[src/rtl/spi_mem_slave.sv]
// SPI mode-0 slave scratch memory, fully synchronous to clk. The SPI pins are oversampled,
// edge-detected, and then drive a command/data FSM over a small register-file memory.
module spi_mem_slave #(
  parameter int ADDR_W      = 4,
  parameter int DATA_W      = 8,
  parameter int SYNC_STAGES = 2
) (
  input  logic              clk,
  input  logic              rst,
  input  logic              sclk,
  input  logic              cs,
  input  logic              mosi,
  output logic              miso,
  output logic              miso_oe,
  output logic              wr_strobe,
  output logic              rd_strobe,
  output logic [ADDR_W-1:0] cur_addr,
  output logic              busy,
  input  logic [ADDR_W-1:0] dbg_addr,
  output logic [DATA_W-1:0] dbg_data
);

  localparam int DEPTH = 2 ** ADDR_W;
  localparam int CNT_W = $clog2(DATA_W);

  typedef enum logic [1:0] {
    ST_IDLE,
    ST_CMD,
    ST_WDATA,
    ST_RDATA
  } state_t;

  logic [SYNC_STAGES-1:0] r_sclk_sync;
  logic [SYNC_STAGES-1:0] r_mosi_sync;
  logic [SYNC_STAGES-1:0] r_cs_sync;
  logic                   r_sclk_prev;
  logic                   r_cs_prev;

  state_t                 r_state;
  logic [ADDR_W-1:0]      r_cur_addr;
  logic [CNT_W-1:0]       r_bit_cnt;
  logic [DATA_W-2:0]      r_shift_in;
  logic [DATA_W-2:0]      r_shift_out;
  logic                   r_load_pending;
  logic                   r_miso;
  logic                   r_miso_oe;
  logic                   r_wr_strobe;
  logic                   r_rd_strobe;
  logic [DATA_W-1:0]      r_mem [DEPTH];

  logic                   w_sclk_s;
  logic                   w_mosi_s;
  logic                   w_cs_s;
  logic                   w_rise;
  logic                   w_fall;
  logic                   w_cs_fall;
  logic                   w_cs_rise;
  logic                   w_byte_done;
  logic [DATA_W-1:0]      w_byte;
  logic [DATA_W-1:0]      w_rd_word;
  logic                   w_wr_en;

  // cs synchroniser flops reset to 1 so that a reset never looks like a select.
  always_ff @(posedge clk) begin
    if (rst) begin
      r_sclk_sync <= '0;
      r_mosi_sync <= '0;
      r_cs_sync   <= '1;
      r_sclk_prev <= 1'b0;
      r_cs_prev   <= 1'b1;
    end else begin
      r_sclk_sync <= {r_sclk_sync[SYNC_STAGES-2:0], sclk};
      r_mosi_sync <= {r_mosi_sync[SYNC_STAGES-2:0], mosi};
      r_cs_sync   <= {r_cs_sync[SYNC_STAGES-2:0], cs};
      r_sclk_prev <= w_sclk_s;
      r_cs_prev   <= w_cs_s;
    end
  end

  assign w_sclk_s    = r_sclk_sync[SYNC_STAGES-1];
  assign w_mosi_s    = r_mosi_sync[SYNC_STAGES-1];
  assign w_cs_s      = r_cs_sync[SYNC_STAGES-1];
  assign w_rise      = w_sclk_s & ~r_sclk_prev;
  assign w_fall      = ~w_sclk_s & r_sclk_prev;
  assign w_cs_fall   = ~w_cs_s & r_cs_prev;
  assign w_cs_rise   = w_cs_s & ~r_cs_prev;
  assign w_byte      = {r_shift_in, w_mosi_s};
  assign w_byte_done = w_rise & ~w_cs_s & (r_bit_cnt == CNT_W'(DATA_W - 1));
  assign w_wr_en     = (r_state == ST_WDATA) & w_byte_done;
  assign w_rd_word   = r_mem[r_cur_addr];

  // NOTE: memory clears on reset, so it must stay in flops; a RAM macro cannot do this.
  always_ff @(posedge clk) begin
    if (rst) begin
      for (int i = 0; i < DEPTH; i++) r_mem[i] <= '0;
    end else if (w_wr_en) begin
      r_mem[r_cur_addr] <= w_byte;
    end
  end

  // NOTE: all state uses <= so every branch reads pre-edge values; the cs-rise block
  // at the end deliberately overrides the state set inside the case.
  always_ff @(posedge clk) begin
    if (rst) begin
      r_state        <= ST_IDLE;
      r_cur_addr     <= '0;
      r_bit_cnt      <= '0;
      r_shift_in     <= '0;
      r_shift_out    <= '0;
      r_load_pending <= 1'b0;
      r_miso         <= 1'b0;
      r_miso_oe      <= 1'b0;
      r_wr_strobe    <= 1'b0;
      r_rd_strobe    <= 1'b0;
    end else begin
      r_wr_strobe <= 1'b0;
      r_rd_strobe <= 1'b0;

      if (w_rise && !w_cs_s) begin
        r_bit_cnt  <= r_bit_cnt + CNT_W'(1);
        r_shift_in <= w_byte[DATA_W-2:0];
      end

      case (r_state)
        ST_IDLE: begin
          if (w_cs_fall) begin
            r_state   <= ST_CMD;
            r_bit_cnt <= '0;
            r_miso_oe <= 1'b1;
          end
        end
        ST_CMD: begin
          if (w_byte_done) begin
            r_cur_addr <= w_byte[ADDR_W-1:0];
            if (w_byte[DATA_W-1]) begin
              r_state <= ST_WDATA;
            end else begin
              r_state        <= ST_RDATA;
              r_load_pending <= 1'b1;
            end
          end
        end
        ST_WDATA: begin
          if (w_byte_done) begin
            r_wr_strobe <= 1'b1;
            r_cur_addr  <= r_cur_addr + ADDR_W'(1);
          end
        end
        ST_RDATA: begin
          if (w_byte_done) begin
            r_cur_addr     <= r_cur_addr + ADDR_W'(1);
            r_load_pending <= 1'b1;
          end
          // miso only moves on a falling edge, so it is settled for the master's next rise.
          if (w_fall) begin
            if (r_load_pending) begin
              r_shift_out    <= w_rd_word[DATA_W-2:0];
              r_miso         <= w_rd_word[DATA_W-1];
              r_rd_strobe    <= 1'b1;
              r_load_pending <= 1'b0;
            end else begin
              r_shift_out <= {r_shift_out[DATA_W-3:0], 1'b0};
              r_miso      <= r_shift_out[DATA_W-2];
            end
          end
        end
        default: r_state <= ST_IDLE;
      endcase

      if (w_cs_rise) begin
        r_state        <= ST_IDLE;
        r_miso         <= 1'b0;
        r_miso_oe      <= 1'b0;
        r_load_pending <= 1'b0;
      end
    end
  end

  assign miso      = r_miso;
  assign miso_oe   = r_miso_oe;
  assign wr_strobe = r_wr_strobe;
  assign rd_strobe = r_rd_strobe;
  assign cur_addr  = r_cur_addr;
  assign busy      = (r_state != ST_IDLE);
  assign dbg_data  = r_mem[dbg_addr];

endmodule

[config.mk]
export PLATFORM = ihp-sg13g2
export DESIGN_NAME = spi_mem_slave
export DESIGN_NICKNAME = d
export VERILOG_FILES = /design/src/rtl/spi_mem_slave.sv
export SDC_FILE = /design/constraint.sdc
export NUM_CORES = 1
export LEC_CHECK = 0
export ABC_AREA = 1
export BUFFER_PORTS_ARGS = -buffer_cell sg13g2_buf_2
export CAP_MARGIN = 15
export CORE_MARGIN = 25
export CORE_UTILIZATION = 63
export CTS_BUF_LIST = sg13g2_buf_8
export DETAILED_ROUTE_END_ITERATION = 10
export PLACE_DENSITY = 0.83
export SYNTH_ARGS = -nofsm -noshare
export SYNTH_HDL_FRONTEND = slang
export SYNTH_SLANG_ARGS = --single-unit
[constraint.sdc]
create_clock -name clk -period 1.3 [get_ports clk]
set_input_delay 0 -clock clk [delete_from_list [all_inputs] [get_ports clk]]
set_output_delay 0 -clock clk [all_outputs]
set_load 0.005 [all_outputs]
==> results of run 1 <==
## metrics by stage
stage / std cells / TNS, ns / area (µm²)
CTS: 1566 / 0 / 20300
global placement: 1493 / -0.173 / 19000
floorplan: 1404 / 0 / 18100
global route: 1570 / -24.84 / 20600
detailed placement: 1493 / -0.302 / 19000
finish: 1570 / -14.40 / 20600
## layout by cell type, fill, tap and decap left out
cell / count
sg13g2_buf_1: 112
sg13g2_inv_4: 5
sg13g2_dlygate4sd3_1: 4
sg13g2_buf_4: 5
sg13g2_dfrbpq_2: 3
sg13g2_a21oi_1: 75
sg13g2_inv_1: 117
sg13g2_nand4_1: 2
sg13g2_o21ai_1: 193
sg13g2_buf_8: 61
sg13g2_and2_1: 8
sg13g2_nor2b_2: 1
sg13g2_inv_2: 16
sg13g2_nor2_2: 33
sg13g2_nand2b_1: 33
sg13g2_dfrbpq_1: 165
sg13g2_nor3_1: 10
sg13g2_nand3b_1: 2
sg13g2_nor3_2: 2
sg13g2_nor2_1: 27
sg13g2_a22oi_1: 5
sg13g2_buf_2: 43
sg13g2_nand2_1: 260
sg13g2_a21oi_2: 1
sg13g2_nand3_1: 150
sg13g2_nor2b_1: 14
sg13g2_nand2_2: 53
sg13g2_tiehi: 168
sg13g2_a221oi_1: 1
sg13g2_inv_8: 1
## logic make-up (layout without fill, tap and decap cells)
family                 after synthesis  after routing  synth area share
AOI/OAI and AO/OA                  275            275             0.149
buffers and inverters              198            364            0.0737
and+or+nand+nor                    595            595             0.289
DFF                                168            168             0.488
other                                1            168          0.000430
## cell usage after synthesis
cell / instances
sg13g2_nand4_1: 2
sg13g2_a21oi_1: 76
sg13g2_nor3_1: 12
sg13g2_and2_1: 8
sg13g2_nor2_2: 33
sg13g2_a221oi_1: 1
sg13g2_buf_2: 2
sg13g2_inv_2: 16
sg13g2_nor2_1: 27
sg13g2_nand3b_1: 2
sg13g2_tiehi: 1
sg13g2_nand2_1: 308
sg13g2_dfrbpq_1: 168
sg13g2_inv_4: 2
sg13g2_a22oi_1: 5
sg13g2_nand3_1: 150
sg13g2_nand2_2: 5
sg13g2_buf_1: 65
sg13g2_inv_1: 113
sg13g2_nor2b_1: 14
sg13g2_nor2b_2: 1
sg13g2_nand2b_1: 33
sg13g2_o21ai_1: 193
## metal layers
layer,up-vias,track usage,share of wire
Metal5,-,0,0.0012
Metal4,8,0.0138,0.091
Metal3,515,0.192,0.44
Metal2,4305,0.277,0.46
Metal1,4653,-,-
## worst min-delay path: stages
cell and delay (ns):
sg13g2_dlygate4sd3_1 0.36, sg13g2_buf_2 0.07, sg13g2_nor2b_1 0.06
## final cells by class
class,instances,area share
flip-flops and latches,168,0.399
multi-input cells,870,0.367
repair buffers,176,0.0787
tie cells,168,0.0591
clock buffers,49,0.0560
inverters,131,0.0379
clock inverters,8,0.00211
## registers in the layout, summed over array words and instances (netlist names), 2 cells and up, named ones only
name         cells
r_shift_out      7
r_shift_in       7
r_cs_sync        2
r_mem          128
r_mosi_sync      2
r_state          2
r_bit_cnt        3
r_sclk_sync      2
cur_addr         4
## power groups by stage
stage,clock network [µW],registers (µW),logic (µW)
after floorplan,0,7070,251
final,4370,7010,438
after CTS,4350,7010,407
after global placement,0,7070,391
after global routing,4590,7010,481
after detailed placement,0,7070,397
## what timing repair did
action / in CTS / in global routing
endpoints found under the setup margin: 18 / 140
pin swaps: 2 / 15
setup buffers: 12 / 7
resized for setup: 3 / 69
hold buffers: 4 / 0
endpoints found under the hold margin: 7 / 0
## path summary, 6_finish.rpt
path | startpoint | end | slack [ns] | cells past startpoint
max reg2reg | r_sclk_prev | r_mem[12][2] | -0.19 | 13
min | sclk | r_sclk_sync[0] | 0.22 | 3
min reg2reg | r_sclk_sync[0] | r_sclk_sync[1] | 0.26 | 1
max | r_sclk_prev | r_mem[12][2] | -0.19 | 13
==> metrics list, run 1 <==
- The HPWL after detailed placement is approximately 30 mm.
* Area Growth Syn to Fin: 22.4%
- Register cell area after layout: between 0.008 and 0.009 mm²
- Summed over all layers, the global routing overflow is 0.
- The internal power of the cells totals roughly 9900 µW.
- Critical path startpoint category: flip-flop
- Root Driver: sg13g2_buf_8
* Max Buffers Root-to-Sink: 3
- By area the synthesized netlist is led by sg13g2_dfrbpq_1, sg13g2_nand2_1, sg13g2_o21ai_1.
* Via count normalized by instance count: 6.04
- Remaining routing DRC violations: 0
- Area occupied by multi-input gates: approximately 0.0076 mm²
- Level count of the clock H-tree: 5
- Clock transition time at the flip-flop clock pins of the worst setup and hold paths: 0.03 ns
- Top-level I/O count: 26
- Avg Cell Area, Syn: about 14 µm²
* Worst Hold Class: input pin to flip-flop
* CTS Buf Count: between 40 and 50
- Wire length per cell: around 26 µm
- The worst-case IR drop observed on VDD is approximately 10,000 µV.
- Of the total power, combinational logic draws 0.037.
* Highest Clock Rate: 672 MHz
- Of the total power, registers draw 0.593.
- Worst EP required: 1.47 ns
- Relative contribution of the clock network to total power: 0.370
- After floorplanning, the core was divided into 42 placement rows.
* Lkg Pwr: between 0.4 and 0.5 µW
* Kind of cell with the highest combined delay on the critical path: simple AND/OR/NAND/NOR gates
- Total number of vias: 9,481
* DIE HEIGHT: 214 µm
- Of the cells placed in the final design, the portion with a size suffix greater than 1 is 0.143.
- On the final layout, the worst hold slack is ~0.22 ns.
- Inserted Diodes: 0
* Placer Congestion: 0.576
* Arrival time at the worst endpoint: between 1.5 and 2 ns
- Starting density of the core: 0.653
- Clock Sink Count: roughly 170
* Worst-Margin Slew: 0.312 ns
- Fin Clk Skew: 0.0179 ns
* Warnings from Yosys: 1
- Subtracting the final worst setup slack from the clock period gives 1.49 ns.
- Post-synthesis instance total: 1,237
- Fill cells in the final layout number roughly 1,100.
* Final critical-path setup slack: -0.189 ns
* Nets: 1,573
* Flip-flop and latch count after synthesis: 168
* Share of the yosys chip area belonging to registers: 0.488
- For this run, the slowest stage of the critical path takes between 0.15 and 0.2 ns.
- Final total power: 11,800 µW
- Pwr/cell area: 573 mW/mm²
- Die extent in x: around 210 µm
* Highest net fanout along the worst path: 8
- The core region is approximately 0.026 mm².
- Remaining max-slew budget at the tightest pin: 0.876
* Post-route clock period utilization: 1.15
* Clock tree from TritonCTS: done
- Setup violation total in the final timing report: 130
* Slowest cell on the critical path: sg13g2_dfrbpq_2
* Iteration-0 DRC count of the detailed router: 854
- The number of endpoints with negative hold slack in the final report came to 0.
- Entering global routing, the biggest net connects 17 pins.
- Number of library cell types mapped by synthesis: 23
* Port Buffers: 25
* Metal4 routed wirelength: around 3.7 mm
- Area share of the leading cell type in the synthesized netlist: 0.488
- Tap Cells: 0
- Before antenna repair, the detailed router went through 5 iterations.
* Metal3 wirelength from detailed routing: roughly 18 mm
- The run finished, with violations left.
- First-pass GRT wire length: 62.3 mm
- Across the run, the number of max-cap violations was 0.
- The number of pins with negative max-slew slack in the final report is 0.
* Vias in the first global route: about 9,300
* Buffers plus inverters on the worst setup path: 6
- Overall die area: between 0.04 and 0.05 mm²
* Routed length on Metal2: 18.8 mm
- At the end of the flow the core is filled with cells to 0.799.
- The final reports fail on max-fanout violations, negative setup slack.
* Switch share: 0.162
- Cell-by-cell listing of the critical path: inv_4 > nand4_1 > buf_1 > nor2b_2 > nand2_2 > nor2_2 > buf_8 > nand2_2 > buf_1 > nor2_2 > buf_2 > inv_4 > o21ai_1
- Detailed Route WL: slightly above 40 mm
- The count of nets left with antenna violations once routing finished came out at 0.
- Across every metal layer, demand over resource in global routing totals 0.118.
- Number of max-fanout violations in the final report: 1
- Post-placement worst setup slack: -0.152 ns
- Path type of the worst setup path: flip-flop to flip-flop
* Endpoint kind of the worst setup timing path: flip-flop
- Switching power: approximately 1900 µW
- Clock latency on the worst-skew pair, taken at its later pin, is a little over 0.3 ns.
- The synthesized netlist occupies a cell area of 0.0169 mm².
- Unrepaired setup endpoints after global routing: yes
- The number of antenna violations at the first check in global routing came to 0.
- Area leader, netlist: sg13g2_dfrbpq_1
(Power assumes the default switching activity.)
==> inputs of run 2 (changes only) <==
==> constraint.sdc (replaced) <==
create_clock -name clk -period 1.5 [get_ports clk]
set_input_delay 0 -clock clk [delete_from_list [all_inputs] [get_ports clk]]
set_output_delay 0 -clock clk [all_outputs]
set_load 0.005 [all_outputs]
==> metrics list, run 2 (synthesis gave the netlist of run 1 again) <==
- Result of the run: finished, violations left
* Violations in the final reports: max-fanout violations
- Total number of vias: 9,223 (-2.7%)
- Startpoint of the lowest-slack hold path: sclk
* GRT Residual Overflow: 0 (unchanged)
* Switching power: 1610 µW (-16%)
- Count of max-cap constraint violations: 0 (unchanged)
- The cell count of the worst hold path came to 3 (unchanged).
* Layout cell share with drive strength beyond 1: 0.0957 (-0.0470)
* Clock Sink Count: 168 (unchanged)
- Area occupied by multi-input gates: 0.00739 mm² (-2.5%)
* Post-route minimum period: 1.43 ns (-0.0538 ns)
- Register cell area after layout: 0.00823 mm² (about the same)
- The buffer depth of the longest clock path came to 3 (unchanged).
- Switch share: 0.158 (-0.00377)
- The combinational share of power came to 0.034 (-0.003).
- The first-pass GRT wire length was 59.1 mm (-5.1%).
- Post-route cell area: 0.0199 mm² (-3.3%)
- The internal power component was 8570 µW (-13%).
- The minimum setup slack among reg-to-reg paths came to 0.07 ns (+0.25 ns).
- The leakage power of the design is 0.465 µW (+5.9%).
* Metal4 routed wirelength: 2.53 mm (-32%)
- Counting flops per register, the top entry is r_mem.
- Largest net degree at the start of global routing: 17 (unchanged)
- The number of max-fanout violations in the final report was 1 (unchanged).
- Path type of the worst setup path: flip-flop to flip-flop
- Area Growth Syn to Fin: 18.3%
* Top-level I/O count: 26 (unchanged)
- Worst-Margin Slew: 0.318 ns (+0.00579 ns)
- The worst hold path belongs to the class input pin to flip-flop.
- Number of nets with antenna violations after detailed routing: 0 (unchanged)
* Arrival time at the worst endpoint: 1.60 ns (-0.06 ns)
- Root Driver: sg13g2_buf_8
* Commonest cells after routing, fill and taps aside: sg13g2_nand2_1, sg13g2_o21ai_1, sg13g2_dfrbpq_1, sg13g2_tiehi, sg13g2_nand3_1
* Wire length per cell: 25.2 µm (-2.9%)
- The antenna cell count is 0 (unchanged).
- Dpl cell area: 0.0186 mm² (-1.8%)
* Pwr/cell area: 511 mW/mm² (-11%)
- The filler cell count came to 1,189 (+6.1%).
- Die extent in x: 214 µm (unchanged)
- Total Negative Setup Slacks: 0 ns (+14.40 ns)
* Row Count: 42 (unchanged)
* Initial DRT Pass Iterations: 5 (unchanged)
* Via count normalized by instance count: 6.00 (-0.57%)
- The height of the chip came to 214 µm (unchanged).
- Detailed Route WL: 38.6 mm (-5.0%)
- Worst EP required: 1.67 ns (+0.20 ns)
- Remaining routing DRC violations: 0 (unchanged)
- Initial antenna violation count: 0 (unchanged)
- The initial core utilization is 0.653 (unchanged).
* Overall die area: 0.0456 mm² (unchanged)
* Worst VDD drop: 27,400 µV (+160%)
- The half-perimeter wire length after detailed placement is 29.4 mm (-2.3%).
* Metal3 wirelength from detailed routing: 18.1 mm (-0.24%)
- Highest Clock Rate: 697 MHz (+3.8%)
- Core Footprint: 0.0258 mm² (unchanged)
- Tap Cells: 0 (unchanged)
- Number of cell instances on the worst register-to-register path: 10 (-3)
- Nets: 1,539 (-2.2%)
- Number of max-slew violations in the final report: 0 (unchanged)
* Placer Congestion: 0.525 (-8.8%)
* Final hold violations: 0 (unchanged)
- The number of buffers created by CTS was 49 (unchanged).
* Critical path startpoint category: flip-flop
- Post-route clock period utilization: 0.957 (-0.189)
- The path with the worst hold slack has its endpoint at r_sclk_sync[0].
- The worst clock skew came to 0.0139 ns (-0.00396 ns).
- Level count of the clock H-tree: 5 (unchanged)
- Iteration-0 DRC count of the detailed router: 759 (-11%)
- Sequential share of power: 0.597 (+0.004)
* Startpoint of the most critical register-to-register path: r_cs_sync[1]
- Clock tree from TritonCTS: done
- STA classifies the critical path endpoint as a flip-flop.
- The maximum fanout along the worst path was 8 (unchanged).
- Non-filler instance count after layout: 1,536 (-2.2%)
- The library cell used most frequently in the layout, excluding fill and tap cells, is sg13g2_nand2_1.
- The count of input and output buffers came to 25 (unchanged).
- The clock network latency to the later pin of the worst-skew pair is 0.31 ns (about the same).
- The routed length on Metal2 was 17.9 mm (-5.0%).
- The instance count after placement with tap cells included is 1,470 (-1.5%).
* Total global-route track usage: 0.113 (-0.00567)
- The setup-violating endpoint count in the final report was 0 (-100%).
- The number of flip-flops under the largest register name is 128 (unchanged).
- The headroom to the max-slew limit was 0.873 (-0.00231).
- Post-route worst hold slack: 0.214 ns (-0.00413 ns)
* Clock transition time at the flip-flop clock pins of the worst setup and hold paths: 0.03 ns (about the same)
* Endpoint of the worst register-to-register path: r_mem[12][3]
- Largest registers in the final layout: r_mem (128), r_shift_in (7), r_shift_out (7)
- Vias in the first global route: 8,800 (-5.3%)
* Relative contribution of the clock network to total power: 0.369 (about the same)
## run 2: worst max-delay path, cell delays in order, from the launching register on
cell and delay (ns):
sg13g2_dfrbpq_1 0.18, sg13g2_inv_4 0.04, sg13g2_nand4_1 0.16, sg13g2_nor2b_2 0.09, sg13g2_nand2_2 0.10, sg13g2_nor2_2 0.15, sg13g2_nand2_2 0.15, sg13g2_buf_1 0.11
sg13g2_nor2_2 0.07, sg13g2_inv_2 0.11, sg13g2_o21ai_1 0.12
## run 2: how the worst max path moves through the flow
stage / depth (start not counted) / startpoint / endpoint / slack, ns
3_5_place_dp: 11 / flip-flop / r_shift_out[0] / -0.04
5_1_grt: 10 / r_cs_sync[1] / r_mem[0][3] / -0.03
3_3_place_gp: 10 / flip-flop / r_shift_out[0] / 0.15
2_1_floorplan: 9 / r_sclk_sync[1] / r_mem[14][7] / 0.38
6_report: 10 / r_cs_sync[1] / r_mem[12][3] / 0.07
4_1_cts: 10 / flip-flop / r_shift_out[3] / 0.006
## run 2: routing by layer
layer / vias to the layer above / GRT usage / share of wire
Metal5: - / 0.000767 / 0.0048
Metal4: 21 / 0.00599 / 0.065
Metal3: 418 / 0.190 / 0.47
Metal2: 4200 / 0.262 / 0.46
Metal1: 4584 / - / -
## run 2: through the flow
step | util | setup WS (ns) | power, µW
2_1_floorplan | - | 0.377 | 6350
5_1_grt | 0.772 | -0.0296 | 10400
6_report | 0.772 | 0.0651 | 10200
3_5_place_dp | 0.721 | -0.0381 | 6460
4_1_cts | 0.770 | 0.00561 | 10200
3_3_place_gp | 0.721 | 0.153 | 6450
## run 2: power groups by stage
stage               combinational [µW]  clock (µW)  sequential [µW]
global placement                   323           0             6130
global route                       387        3940             6080
finish                             351        3760             6080
floorplan                          218           0             6130
detailed placement                 327           0             6130
CTS                                335        3750             6080
## run 2: timing repair
item,CTS,global route
hold buffers,4,0
resized for setup,1,5
endpoints found under the setup margin,4,32
pin swaps,0,5
endpoints found under the hold margin,5,0
setup buffers,0,5
## run 2: final cells by class
cell class,instances,share of cell area
Clock buffer,49,0.0579
Inverter,131,0.0377
Clock inverter,8,0.00218
Sequential cell,168,0.413
Tie cell,168,0.0611
Timing Repair Buffer,142,0.0580
Multi-Input combinational cell,870,0.370
